--- config.mk ---
export PLATFORM = ihp-sg13g2
export DESIGN_NAME = decoder2to4_seq
export DESIGN_NICKNAME = d
export VERILOG_FILES = /design/src/rtl/decoder2to4_seq.sv
export SDC_FILE = /design/constraint.sdc
export NUM_CORES = 1
export LEC_CHECK = 0
export ABC_AREA = 0
export BUFFER_PORTS_ARGS = -buffer_cell sg13g2_buf_2
export CORE_MARGIN = 20
export CORE_UTILIZATION = 58
export DETAILED_ROUTE_END_ITERATION = 10
export PLACE_DENSITY_LB_ADDON = 0.1
export SLEW_MARGIN = 10
export SYNTH_ARGS = -nofsm -noshare
export SYNTH_HDL_FRONTEND = slang
export SYNTH_SLANG_ARGS = --single-unit
export TNS_END_PERCENT = 50
--- constraint.sdc ---
create_clock -name clk -period 1.3 [get_ports clk]
set_clock_uncertainty 0.1 [all_clocks]
set_input_delay 0 -clock clk [delete_from_list [all_inputs] [get_ports clk]]
set_output_delay 0 -clock clk [all_outputs]
set_load 0.02 [all_outputs]
--- src/rtl/decoder2to4_seq.sv ---
// decoder2to4_seq: buffers binary codes in a small FIFO and replays each as a one-hot word held for HOLD cycles.
// Latency: code accepted at edge k into an empty, idle block drives y at edge k+1; y returns to 0 at k+1+HOLD.
// Backpressure: in_ready low when the FIFO is full or clr is high; a pop in the same cycle does not free a slot early.
//
// Ports:
//   clk, rst_n      rising-edge clock, asynchronous active-low reset
//   clr             synchronous flush: empties the FIFO and returns the sequencer to IDLE
//   in_valid/ready  input handshake; transfer on a rising edge with both high
//   in_code, in_en  code to decode; in_en=0 queues an idle symbol (y all-zero but still held)
//   y, y_valid      registered decoded word and its hold-window qualifier
//   busy            sequencer holding a symbol or FIFO non-empty
//   count           FIFO occupancy

// decoder2to4_seq_fifo: generic FIFO with registered occupancy and a head-of-queue read port.
// Latency: a pushed entry is visible at head_dat_o one edge after the push when the FIFO was empty.
// Backpressure: push ignored when full, pop ignored when empty; flush_i overrides both.
module decoder2to4_seq_fifo #(
  parameter int W     = 3,
  parameter int DEPTH = 4,
  localparam int AW   = $clog2(DEPTH),
  localparam int CW   = AW + 1
) (
  input  logic          clk,
  input  logic          rst_n,
  input  logic          flush_i,
  input  logic          push_i,
  input  logic [W-1:0]  push_dat_i,
  input  logic          pop_i,
  output logic [W-1:0]  head_dat_o,
  output logic [CW-1:0] count_o
);

  logic [W-1:0]  mem_q [DEPTH];
  logic [AW-1:0] wr_ptr_q, wr_ptr_d;
  logic [AW-1:0] rd_ptr_q, rd_ptr_d;
  logic [CW-1:0] count_q, count_d;
  logic          push_ok;
  logic          pop_ok;

  assign push_ok = push_i && (count_q != CW'(DEPTH));
  assign pop_ok  = pop_i && (count_q != '0);

  // DEPTH is a power of two, so the pointers wrap for free.
  always_comb begin
    wr_ptr_d = wr_ptr_q;
    rd_ptr_d = rd_ptr_q;
    count_d  = count_q;
    if (flush_i) begin
      wr_ptr_d = '0;
      rd_ptr_d = '0;
      count_d  = '0;
    end else begin
      if (push_ok) begin
        wr_ptr_d = wr_ptr_q + 1'b1;
      end
      if (pop_ok) begin
        rd_ptr_d = rd_ptr_q + 1'b1;
      end
      // Simultaneous push and pop leaves occupancy unchanged.
      case ({push_ok, pop_ok})
        2'b10:   count_d = count_q + 1'b1;
        2'b01:   count_d = count_q - 1'b1;
        default: count_d = count_q;
      endcase
    end
  end

  always_ff @(posedge clk or negedge rst_n) begin
    if (!rst_n) begin
      wr_ptr_q <= '0;
      rd_ptr_q <= '0;
      count_q  <= '0;
    end else begin
      wr_ptr_q <= wr_ptr_d;
      rd_ptr_q <= rd_ptr_d;
      count_q  <= count_d;
    end
  end

  // Storage needs no reset: it is only read while count_q says the slot is live.
  always_ff @(posedge clk) begin
    if (push_ok && !flush_i) begin
      mem_q[wr_ptr_q] <= push_dat_i;
    end
  end

  assign head_dat_o = mem_q[rd_ptr_q];
  assign count_o    = count_q;

endmodule

// decoder2to4_seq: FIFO-buffered binary-to-one-hot decoder with programmable hold time.
// Latency: one edge from acceptance (into an empty, idle block) to y; each symbol held exactly HOLD cycles, back-to-back.
// Backpressure: in_ready = FIFO not full and no clr, from registered occupancy only.
module decoder2to4_seq #(
  parameter int IN_W  = 2,
  parameter int HOLD  = 4,
  parameter int DEPTH = 4,
  localparam int OUT_W = 2 ** IN_W,
  localparam int CW    = $clog2(DEPTH) + 1
) (
  input  logic             clk,
  input  logic             rst_n,
  input  logic             clr,
  input  logic             in_valid,
  output logic             in_ready,
  input  logic [IN_W-1:0]  in_code,
  input  logic             in_en,
  output logic [OUT_W-1:0] y,
  output logic             y_valid,
  output logic             busy,
  output logic [CW-1:0]    count
);

  if (IN_W < 1 || IN_W > 4) begin : g_bad_in_w
    $error("decoder2to4_seq: IN_W must be in 1..4");
  end
  if (HOLD < 1 || HOLD > 255) begin : g_bad_hold
    $error("decoder2to4_seq: HOLD must be in 1..255");
  end
  if (DEPTH < 2 || DEPTH > 16 || (DEPTH & (DEPTH - 1)) != 0) begin : g_bad_depth
    $error("decoder2to4_seq: DEPTH must be a power of two in 2..16");
  end

  localparam logic [7:0] HOLD_M1 = 8'(HOLD - 1);

  typedef enum logic {
    S_IDLE = 1'b0,
    S_HOLD = 1'b1
  } state_e;

  state_e           state_q;
  logic [7:0]       hcnt_q;
  logic [OUT_W-1:0] y_q;
  logic             y_valid_q;

  logic [IN_W:0]    head_dat;     // {en, code} at the FIFO head
  logic [CW-1:0]    fifo_count;
  logic             fifo_nempty;
  logic             slot_free;
  logic             push;
  logic             pop;

  function automatic logic [OUT_W-1:0] decode(input logic [IN_W:0] sym);
    logic [OUT_W-1:0] word;
    word = '0;
    if (sym[IN_W]) begin
      word[sym[IN_W-1:0]] = 1'b1;
    end
    return word;
  endfunction

  assign fifo_nempty = (fifo_count != '0);

  // The output slot frees up in IDLE, or on the last cycle of a hold window;
  // popping then gives back-to-back symbols with no gap cycle.
  assign slot_free = (state_q == S_IDLE) || (hcnt_q == 8'd0);
  assign pop       = fifo_nempty && slot_free && !clr;

  // No pass-through: ready depends on registered occupancy, not on this cycle's pop.
  assign in_ready = (fifo_count < CW'(DEPTH)) && !clr;
  assign push     = in_valid && in_ready;

  decoder2to4_seq_fifo #(
    .W     (IN_W + 1),
    .DEPTH (DEPTH)
  ) u_fifo (
    .clk        (clk),
    .rst_n      (rst_n),
    .flush_i    (clr),
    .push_i     (push),
    .push_dat_i ({in_en, in_code}),
    .pop_i      (pop),
    .head_dat_o (head_dat),
    .count_o    (fifo_count)
  );

  always_ff @(posedge clk or negedge rst_n) begin
    if (!rst_n) begin
      state_q   <= S_IDLE;
      hcnt_q    <= '0;
      y_q       <= '0;
      y_valid_q <= 1'b0;
    end else if (clr) begin
      state_q   <= S_IDLE;
      hcnt_q    <= '0;
      y_q       <= '0;
      y_valid_q <= 1'b0;
    end else begin
      case (state_q)
        S_IDLE: begin
          if (pop) begin
            y_q       <= decode(head_dat);
            y_valid_q <= 1'b1;
            hcnt_q    <= HOLD_M1;
            state_q   <= S_HOLD;
          end
        end
        S_HOLD: begin
          if (hcnt_q != 8'd0) begin
            hcnt_q <= hcnt_q - 8'd1;
          end else if (pop) begin
            y_q       <= decode(head_dat);
            y_valid_q <= 1'b1;
            hcnt_q    <= HOLD_M1;
          end else begin
            y_q       <= '0;
            y_valid_q <= 1'b0;
            state_q   <= S_IDLE;
          end
        end
        default: begin
          state_q   <= S_IDLE;
          y_q       <= '0;
          y_valid_q <= 1'b0;
        end
      endcase
    end
  end

  assign y       = y_q;
  assign y_valid = y_valid_q;
  assign busy    = (state_q == S_HOLD) || fifo_nempty;
  assign count   = fifo_count;

endmodule
==> summary.md, run 1 <==
| Metric | Value |
|---|---|
| Status | `finished clean` |
| Clock sinks | `33` |
| Final count of hold timing violations | `0` |
| DR WL/cell | `21.8 µm` |
| Num CTS Buffers | `9` |
| DRT Pass-1 Iters | `4` |
| GRT Total Usage | `0.0573` |
| Worst setup SP type | `flop` |
| Net count, final | `227` |
| Tightest Pin Transition | `0.287 ns` |
| Crit path from | `hcnt_q[2]$_DFF_PN0_` |
| Number of global-route vias before repair | `1345` |
| Tap cells | `0` |
| RSZ-0062 raised after global routing | `false` |
| Final global-route overflow total | `0` |
| Area grow syn2layout | `17.1%` |
| Total number of vias | `1387` |
| First-pass GRT wire length | `8100 µm` |
| Worst setup endpoint | `u_fifo.count_o[1]$_DFFE_PN0P_` |
| Arrival @ worst endpoint | `1.21 ns` |
| TritonCTS clock tree | `done` |
| P per Cell Area | `715 nW/µm²` |
| Core area | `4930 µm²` |
| Ports | `17` |
| Reg power frac | `0.641` |
| Worst setup margin | `0.0738 ns` |
| CTS clk-pin slew, worst paths | `0.04 ns` |
| Final setup vio count | `0` |
| Ys Warns | `1` |
| Postcts setup bufs | `0` |
| Worst hold path class | `in2reg` |
| Pin count of the biggest net entering global routing | `9` |
| Routability cong. | `0.476` |
| Post-layout min period | `1.23 ns` |
| Static Leak | `102 nW` |
| Register area share after synthesis | `0.521` |
| Initial Util | `0.629` |
| Gate power share | `0.160` |
| H-tree depth | `3` |
| Ratio of cells with drive above 1 in the final layout | `0.147` |
| Final Routed Wirelength | `4900 µm` |
| Total Power | `0.00260 W` |
| Post-Syn Instances | `166` |
| DPL Wire Length | `3780 µm` |
| Leading area contributor after synthesis | `dfrbpq_1` |
| Reg2Reg Depth | `6` |
| Dpl ws | `0.0543 ns` |
| Leading cell type by number of instances after synthesis | `dfrbpq_1` |
| Fill count | `219` |
| NetSw | `0.000525 W` |
| Yosys cell types | `31` |
| Sw frac | `0.202` |
| Post-Layout Cell Count | `225` |
| Max cap viols | `0` |
| CP endpoint kind | `flop` |
| Synth Register Bits | `33` |
| Via/cell ratio | `6.16` |
| Worst vdd rail ir drop | `7970 µV` |
| Die Span Y | `113 µm` |
| Worst EP required | `1.29 ns` |
| Die area | `12800 µm²` |
| Area contributors post-synth | `dfrbpq_1 52%, mux2_1 7.6%, o21ai_1 3.8%` |
| Inst Count DP | `204` |
| CP max FO | `6` |
| Main flop type after synthesis | `dfrbpq_1` |
| Fin. max-slew vios | `0` |
| IO buf count | `16` |
| Antenna cell count | `0` |
| Flop-to-flop setup slack | `0.07 ns` |
| Cell Area, Synth | `3100 µm²` |
| Antenna violations before repair | `0` |
| Yosys top cell area share | `0.521` |
| Synthesized area per cell | `18.7 µm²` |
| Internal | `0.00207 W` |
| RR Endpoint | `u_fifo.count_o[1]$_DFFE_PN0P_` |
| Slew HR | `0.886` |
| Clock latency on the worst-skew pair | `0.22 ns` |
| Commonest cells post-synth | `33 x dfrbpq_1, 15 x nor2_1, 13 x mux2_1, 13 x o21ai_1, 12 x a21oi_1` |
| Origin of the critical flop-to-flop path | `hcnt_q[2]$_DFF_PN0_` |
| Initial DRC Count | `86` |
| Routed Antenna Nets | `0` |
| Final period utilization | `0.943` |
| Clock Root Buffer | `buf_4` |
| Kind of critical path | `reg2reg` |
| Final Core Density | `0.737` |
| FP Rows | `18` |
| FMAX | `0.816 GHz` |
| Residual DRC | `0` |
| Pins over their fanout limit | `0` |
| Die Wd | `113 µm` |
| Clk buf depth | `2` |
| Setup total negative slack | `0 ns` |
| Clock power share | `0.199` |
-- routing by layer --
metal | wire length [µm] | track usage | vias up | share of wire
Metal1 | - | - | 722 | -
Metal4 | 158 | 0 | 5 | 0.032
Metal3 | 2090 | 0.0839 | 42 | 0.43
Metal5 | 13 | 0 | - | 0.0027
Metal2 | 2630 | 0.155 | 618 | 0.54
-- power groups by stage --
stage | combinational [W] | clock [W] | sequential [W]
after floorplan | 0.000293 | 0 | 0.00167
after global placement | 0.000392 | 0 | 0.00168
after detailed placement | 0.000402 | 0 | 0.00168
after CTS | 0.000413 | 0.000530 | 0.00167
after global routing | 0.000452 | 0.000573 | 0.00168
final | 0.000415 | 0.000517 | 0.00167
-- area by class of cell --
type | instances | area (µm²) | share of cell area
clock buffers | 9 | 131 | 0.0360
flip-flops and latches | 33 | 1620 | 0.446
repair buffers | 37 | 345 | 0.0949
clock inverters | 7 | 38.1 | 0.0105
multi-input cells | 119 | 1370 | 0.377
tie cells | 12 | 87.1 | 0.0240
inverters | 8 | 43.5 | 0.0120
-- stage by stage --
stage,hold slack (ns),cell area (µm²)
6_report,0.0471,3630
3_5_place_dp,0.116,3370
4_1_cts,0.0382,3620
2_1_floorplan,-0.0206,3180
3_3_place_gp,0.115,3370
5_1_grt,0.0349,3630
-- cells in the final DEF, fill, tap and decap left out --
master / instances
a21oi_1: 12
and2_1: 3
mux2_1: 13
nand2_1: 10
nand3_1: 10
a21o_1: 1
a21oi_2: 1
dfrbpq_2: 1
and4_1: 1
buf_1: 15
nor2_1: 15
mux4_1: 3
and3_1: 1
xnor2_1: 4
nor2b_1: 3
or4_1: 2
a221oi_1: 2
tiehi: 12
nor3_2: 3
nor4_2: 2
dlygate4sd3_1: 5
nor3_1: 8
o21ai_1: 13
or2_1: 1
buf_2: 17
buf_4: 9
dfrbpq_1: 32
inv_1: 15
xor2_1: 1
nand3b_1: 1
nand4_1: 3
nand2b_1: 4
or3_1: 2
-- repair_timing --
item,4_1_cts,5_1_grt
endpoints found under the setup margin,0,4
resized for setup,0,3
hold buffers,5,0
endpoints found under the hold margin,24,0
-- how the worst min path moves through the flow --
stage          depth (start not counted)                            to        from
5_1_grt                                3  u_fifo.mem_q[1][0]$_DFFE_PP_    in_valid
2_1_floorplan                          1                      in_ready         clr
3_5_place_dp                           2  u_fifo.mem_q[3][0]$_DFFE_PP_  in_code[0]
3_3_place_gp                           2  u_fifo.mem_q[0][0]$_DFFE_PP_  in_code[0]
4_1_cts                                3  u_fifo.mem_q[1][0]$_DFFE_PP_    in_valid
6_report                               3  u_fifo.mem_q[2][0]$_DFFE_PP_    in_valid
-- sequential cells by signal (all words and copies together) (netlist names) --
name	cells
u_fifo.count_o	3
hcnt_q	8
u_fifo.mem_q	12
u_fifo.wr_ptr_q	2
y_valid	1
u_fifo.rd_ptr_q	2
y	4
state_q	1
-- cells by family (layout without fill, tap and decap cells) --
kind of cell    Yosys count  in the layout  synth area share
mux                      16             16             0.113
simple gates             69             69             0.212
xor+xnor                  5              5            0.0234
compound gates           29             29            0.0913
buf+inv                  13             61            0.0369
flops                    33             33             0.521
other cells               1             12           0.00234
-- worst max-delay path, cell delays in order (launching register included) --
cell and delay [ns]:
dfrbpq_1 0.21, or4_1 0.25, o21ai_1 0.11, buf_2 0.13
nand3_1 0.10, a21o_1 0.12, a21oi_1 0.07
(Power assumes the default switching activity.)
==> run 2: changes to the inputs <==
ABC_AREA = 1   (was 0)
==> run 2 against run 1 <==
The run now ends with setup timing unresolved. Clock-buffer cell count unchanged. Largest cell class unchanged. Critical path type unchanged. Critical path depth increased by 6. Setup slack got worse by 0.26 ns. Largest power group unchanged.
==> summary.md, run 2 <==
| Metric | Value |
|---|---|
| Main combinational cell family by area after synthesis | `simple AND/OR/NAND/NOR gates (unchanged)` |
| Commonest cells post-synth | `43 x nand2_1, 38 x o21ai_1, 36 x inv_1 (was 33 x dfrbpq_1, 15 x nor2_1, 13 x mux2_1, 13 x o21ai_1, 12 x a21oi_1)` |
| IO buf count | `16 (unchanged)` |
| Initial DRC Count | `126 (was 86)` |
| Kind of critical path | `reg2reg (unchanged)` |
| Area grow syn2layout | `30.2% (was 17.1%)` |
| Metal3 wire len | `2460 µm (was 2090 µm)` |
| Final instance area | `3900 µm² (was 3630 µm²)` |
| Fin. max-slew vios | `0 (unchanged)` |
| Fill count | `209 (was 219)` |
| Status | `finished with violations (was finished clean)` |
| Final global-route overflow total | `0 (unchanged)` |
| Flop-to-flop setup slack | `-0.19 ns (was 0.07 ns)` |
| Routed Antenna Nets | `0 (unchanged)` |
| Hold Path Stages | `4 (was 3)` |
| Antenna violations before repair | `0 (unchanged)` |
| Ratio of cells with drive above 1 in the final layout | `0.181 (was 0.147)` |
| Max FFs per register | `12 (unchanged)` |
| CP endpoint kind | `flop (unchanged)` |
| Xor/xnor cell area share of the yosys netlist | `0.00484 (was 0.0234)` |
| Antenna cell count | `0 (unchanged)` |
| Cell Area, Synth | `3000 µm² (was 3100 µm²)` |
| Leading cell type by number of instances after synthesis | `nand2_1 (was dfrbpq_1)` |
| Clock sinks | `33 (unchanged)` |
| Final Routed Wirelength | `5980 µm (was 4900 µm)` |
| Post-layout min period | `1.49 ns (was 1.23 ns)` |
| Area of the multi-input gates | `1220 µm² (was 1370 µm²)` |
| Origin of the critical flop-to-flop path | `hcnt_q[1]$_DFF_PN0_ (was hcnt_q[2]$_DFF_PN0_)` |
| Leading area contributor after synthesis | `dfrbpq_1 (unchanged)` |
| Total Power | `0.00416 W (was 0.00260 W)` |
| Final count of hold timing violations | `0 (unchanged)` |
| Worst EP required | `1.29 ns (about the same)` |
| Max cap viols | `0 (unchanged)` |
| Post-Syn Instances | `208 (was 166)` |
| Main flop type after synthesis | `dfrbpq_1 (unchanged)` |
| Clock latency on the worst-skew pair | `0.22 ns (about the same)` |
| GRT Total Usage | `0.0712 (was 0.0573)` |
| Clk buf depth | `2 (unchanged)` |
| Sequential Area | `1620 µm² (about the same)` |
| CP max FO | `2 (was 6)` |
| Number of global-route vias before repair | `1642 (was 1345)` |
| Slew HR | `0.916 (was 0.886)` |
| TritonCTS clock tree | `done (unchanged)` |
| Synth Register Bits | `33 (unchanged)` |
| Largest Register | `u_fifo.mem_q (unchanged)` |
| Initial Util | `0.616 (was 0.629)` |
| Residual DRC | `0 (unchanged)` |
| First-pass GRT wire length | `9620 µm (was 8100 µm)` |
| Reg2Reg Depth | `12 (was 6)` |
| Worst hold path class | `in2reg (unchanged)` |
| Final setup vio count | `17 (was 0)` |
| CTS clk-pin slew, worst paths | `0.04 ns (about the same)` |
| Tap cells | `0 (unchanged)` |
| Arrival @ worst endpoint | `1.48 ns (was 1.21 ns)` |
| Die Wd | `112 µm (was 113 µm)` |
| Commonest cells after routing, fill and taps aside | `41 x inv_1, 38 x o21ai_1, 36 x nand2_1 (was 32 x dfrbpq_1, 17 x buf_2, 15 x nor2_1, 15 x inv_1, 15 x buf_1)` |
| Simple-gate share of the synthesized area | `0.220 (was 0.212)` |
| DRT Pass-1 Iters | `4 (unchanged)` |
| Pins over their fanout limit | `0 (unchanged)` |
| Yosys top cell area share | `0.539 (was 0.521)` |
| Ports | `17 (unchanged)` |
| Worst setup SP type | `flop (unchanged)` |
| Num CTS Buffers | `9 (unchanged)` |
| RSZ-0062 raised after global routing | `true (was false)` |
| Routed length on Metal4 | `458 µm (was 158 µm)` |
| Register area share after synthesis | `0.539 (was 0.521)` |
| Worst setup margin | `-0.188 ns (was 0.0738 ns)` |
| Hold path endpoint | `state_q$_DFF_PN0_ (was u_fifo.mem_q[2][0]$_DFFE_PP_)` |
| Core area | `4870 µm² (was 4930 µm²)` |
| Synthesized area per cell | `14.4 µm² (was 18.7 µm²)` |
| Wl on Metal2 | `3050 µm (was 2630 µm)` |
| Clock Root Buffer | `buf_4 (unchanged)` |
| Placed instance area | `3450 µm² (was 3370 µm²)` |
| Compound-cell area share of the yosys netlist | `0.164 (was 0.0913)` |
| DR WL/cell | `20.1 µm (was 21.8 µm)` |
| Net count, final | `300 (was 227)` |
| DPL Wire Length | `4340 µm (was 3780 µm)` |
| Worst vdd rail ir drop | `8520 µV (was 7970 µV)` |
| Total number of vias | `1645 (was 1387)` |
| Final period utilization | `1.14 (was 0.943)` |
| P per Cell Area | `1070 nW/µm² (was 715 nW/µm²)` |
| Most common cell after layout, fill and taps aside | `inv_1 (was dfrbpq_1)` |
| FP Rows | `18 (unchanged)` |
| RR Endpoint | `u_fifo.count_o[1]$_DFFE_PN0P_ (unchanged)` |
| Via/cell ratio | `5.52 (was 6.16)` |
| H-tree depth | `3 (unchanged)` |
| Top Layer Used | `Metal4 (was Metal5)` |
| Pin count of the biggest net entering global routing | `9 (unchanged)` |
| Yosys cell types | `22 (was 31)` |
| Tightest Pin Transition | `0.211 ns (was 0.287 ns)` |
| Routability cong. | `0.472 (was 0.476)` |
| Die Span Y | `112 µm (was 113 µm)` |
| Die area | `12500 µm² (was 12800 µm²)` |
| Area contributors post-synth | `dfrbpq_1 54%, o21ai_1 11%, nand2_1 10% (was dfrbpq_1 52%, mux2_1 7.6%, o21ai_1 3.8%)` |
| Post-synthesis mux area share | `0 (was 0.113)` |
| HP Start | `clr (was in_valid)` |
| Ys Warns | `1 (unchanged)` |
| Violated checks | `setup timing` |
| FMAX | `0.672 GHz (was 0.816 GHz)` |
| Static Leak | `83.7 nW (was 102 nW)` |
-- run 2: changes by cell type after synthesis, sizes merged, moves of 9 or more --
cell	previous run	this run
nor3	11	2
nand2	10	44
mux2	13	0
inv	8	36
o21ai	13	38
-- run 2: per-layer routing --
metal   up-vias  GRT usage
Metal2      721      0.179
Metal5        -          0
Metal4        0     0.0122
Metal1      859          -
Metal3       65      0.105
-- run 2: timing repair --
item | CTS | global route
endpoints found under the setup margin | 12 | 28
pin swaps | 4 | 5
hold buffers | 7 | 0
hold endpoints to repair | 23 | 0
resized for setup | 13 | 10
setup buffers | 7 | 5
-- run 2: through the flow --
| step | utilization | cells | setup slack, ns | hold slack (ns) | setup TNS (ns) |
|---|---|---|---|---|---|
| floorplan | - | 219 | -0.139 | -0.0473 | -0.689 |
| global placement | 0.710 | 265 | -0.0141 | 0.0928 | -0.0229 |
| detailed placement | 0.710 | 265 | -0.136 | 0.0948 | -0.479 |
| CTS | 0.785 | 294 | -0.138 | 0.00150 | -0.981 |
| global route | 0.802 | 298 | -0.321 | 0.0299 | -3.78 |
| finish | 0.802 | 298 | -0.188 | 0.0254 | -1.82 |
-- run 2: kinds of logic (layout without fill, tap and decap cells) --
group	Yosys count	in the layout
xor+xnor	1	1
buf+inv	38	117
other cells	1	12
compound gates	53	53
simple gates	82	82
flops	33	33
-- run 2: worst max path at each step --
stage	depth (start not counted)	from	end	slack (ns)
2_1_floorplan	11	hcnt_q[1]$_DFF_PN0_	u_fifo.count_o[1]$_DFFE_PN0P_	-0.14
3_3_place_gp	11	hcnt_q[1]$_DFF_PN0_	u_fifo.count_o[2]$_DFFE_PN0P_	-0.01
3_5_place_dp	11	hcnt_q[1]$_DFF_PN0_	u_fifo.count_o[1]$_DFFE_PN0P_	-0.14
4_1_cts	12	hcnt_q[1]$_DFF_PN0_	u_fifo.count_o[1]$_DFFE_PN0P_	-0.14
5_1_grt	12	hcnt_q[1]$_DFF_PN0_	u_fifo.count_o[1]$_DFFE_PN0P_	-0.32
6_report	12	hcnt_q[1]$_DFF_PN0_	u_fifo.count_o[1]$_DFFE_PN0P_	-0.19
-- run 2: final cells by class --
class | instances | area share
Tie cell | 12 | 0.0223
Timing Repair Buffer | 65 | 0.155
Clock buffer | 9 | 0.0335
Clock inverter | 7 | 0.00976
Multi-Input combinational cell | 136 | 0.313
Inverter | 36 | 0.0511
Sequential cell | 33 | 0.415
-- run 2: worst max-delay path, stage by stage, from the launching register on --
cell and delay (ns):
dfrbpq_2 0.19, nor2_2 0.06, nand3_1 0.10, nor3_2 0.10, nand3_1 0.13, nand2_2 0.06
nand3_1 0.08, buf_1 0.11, o21ai_1 0.08, nand2_1 0.13, inv_1 0.07, nand3_1 0.09
o21ai_1 0.05
-- run 2: where the power goes --
group	internal (W)	total, W	switching [W]
Sequential	0.00190	0.00207	0.000171
Clock	0.000269	0.000515	0.000246
Combinational	0.000644	0.00157	0.000925
Total	0.00282	0.00416	0.00134
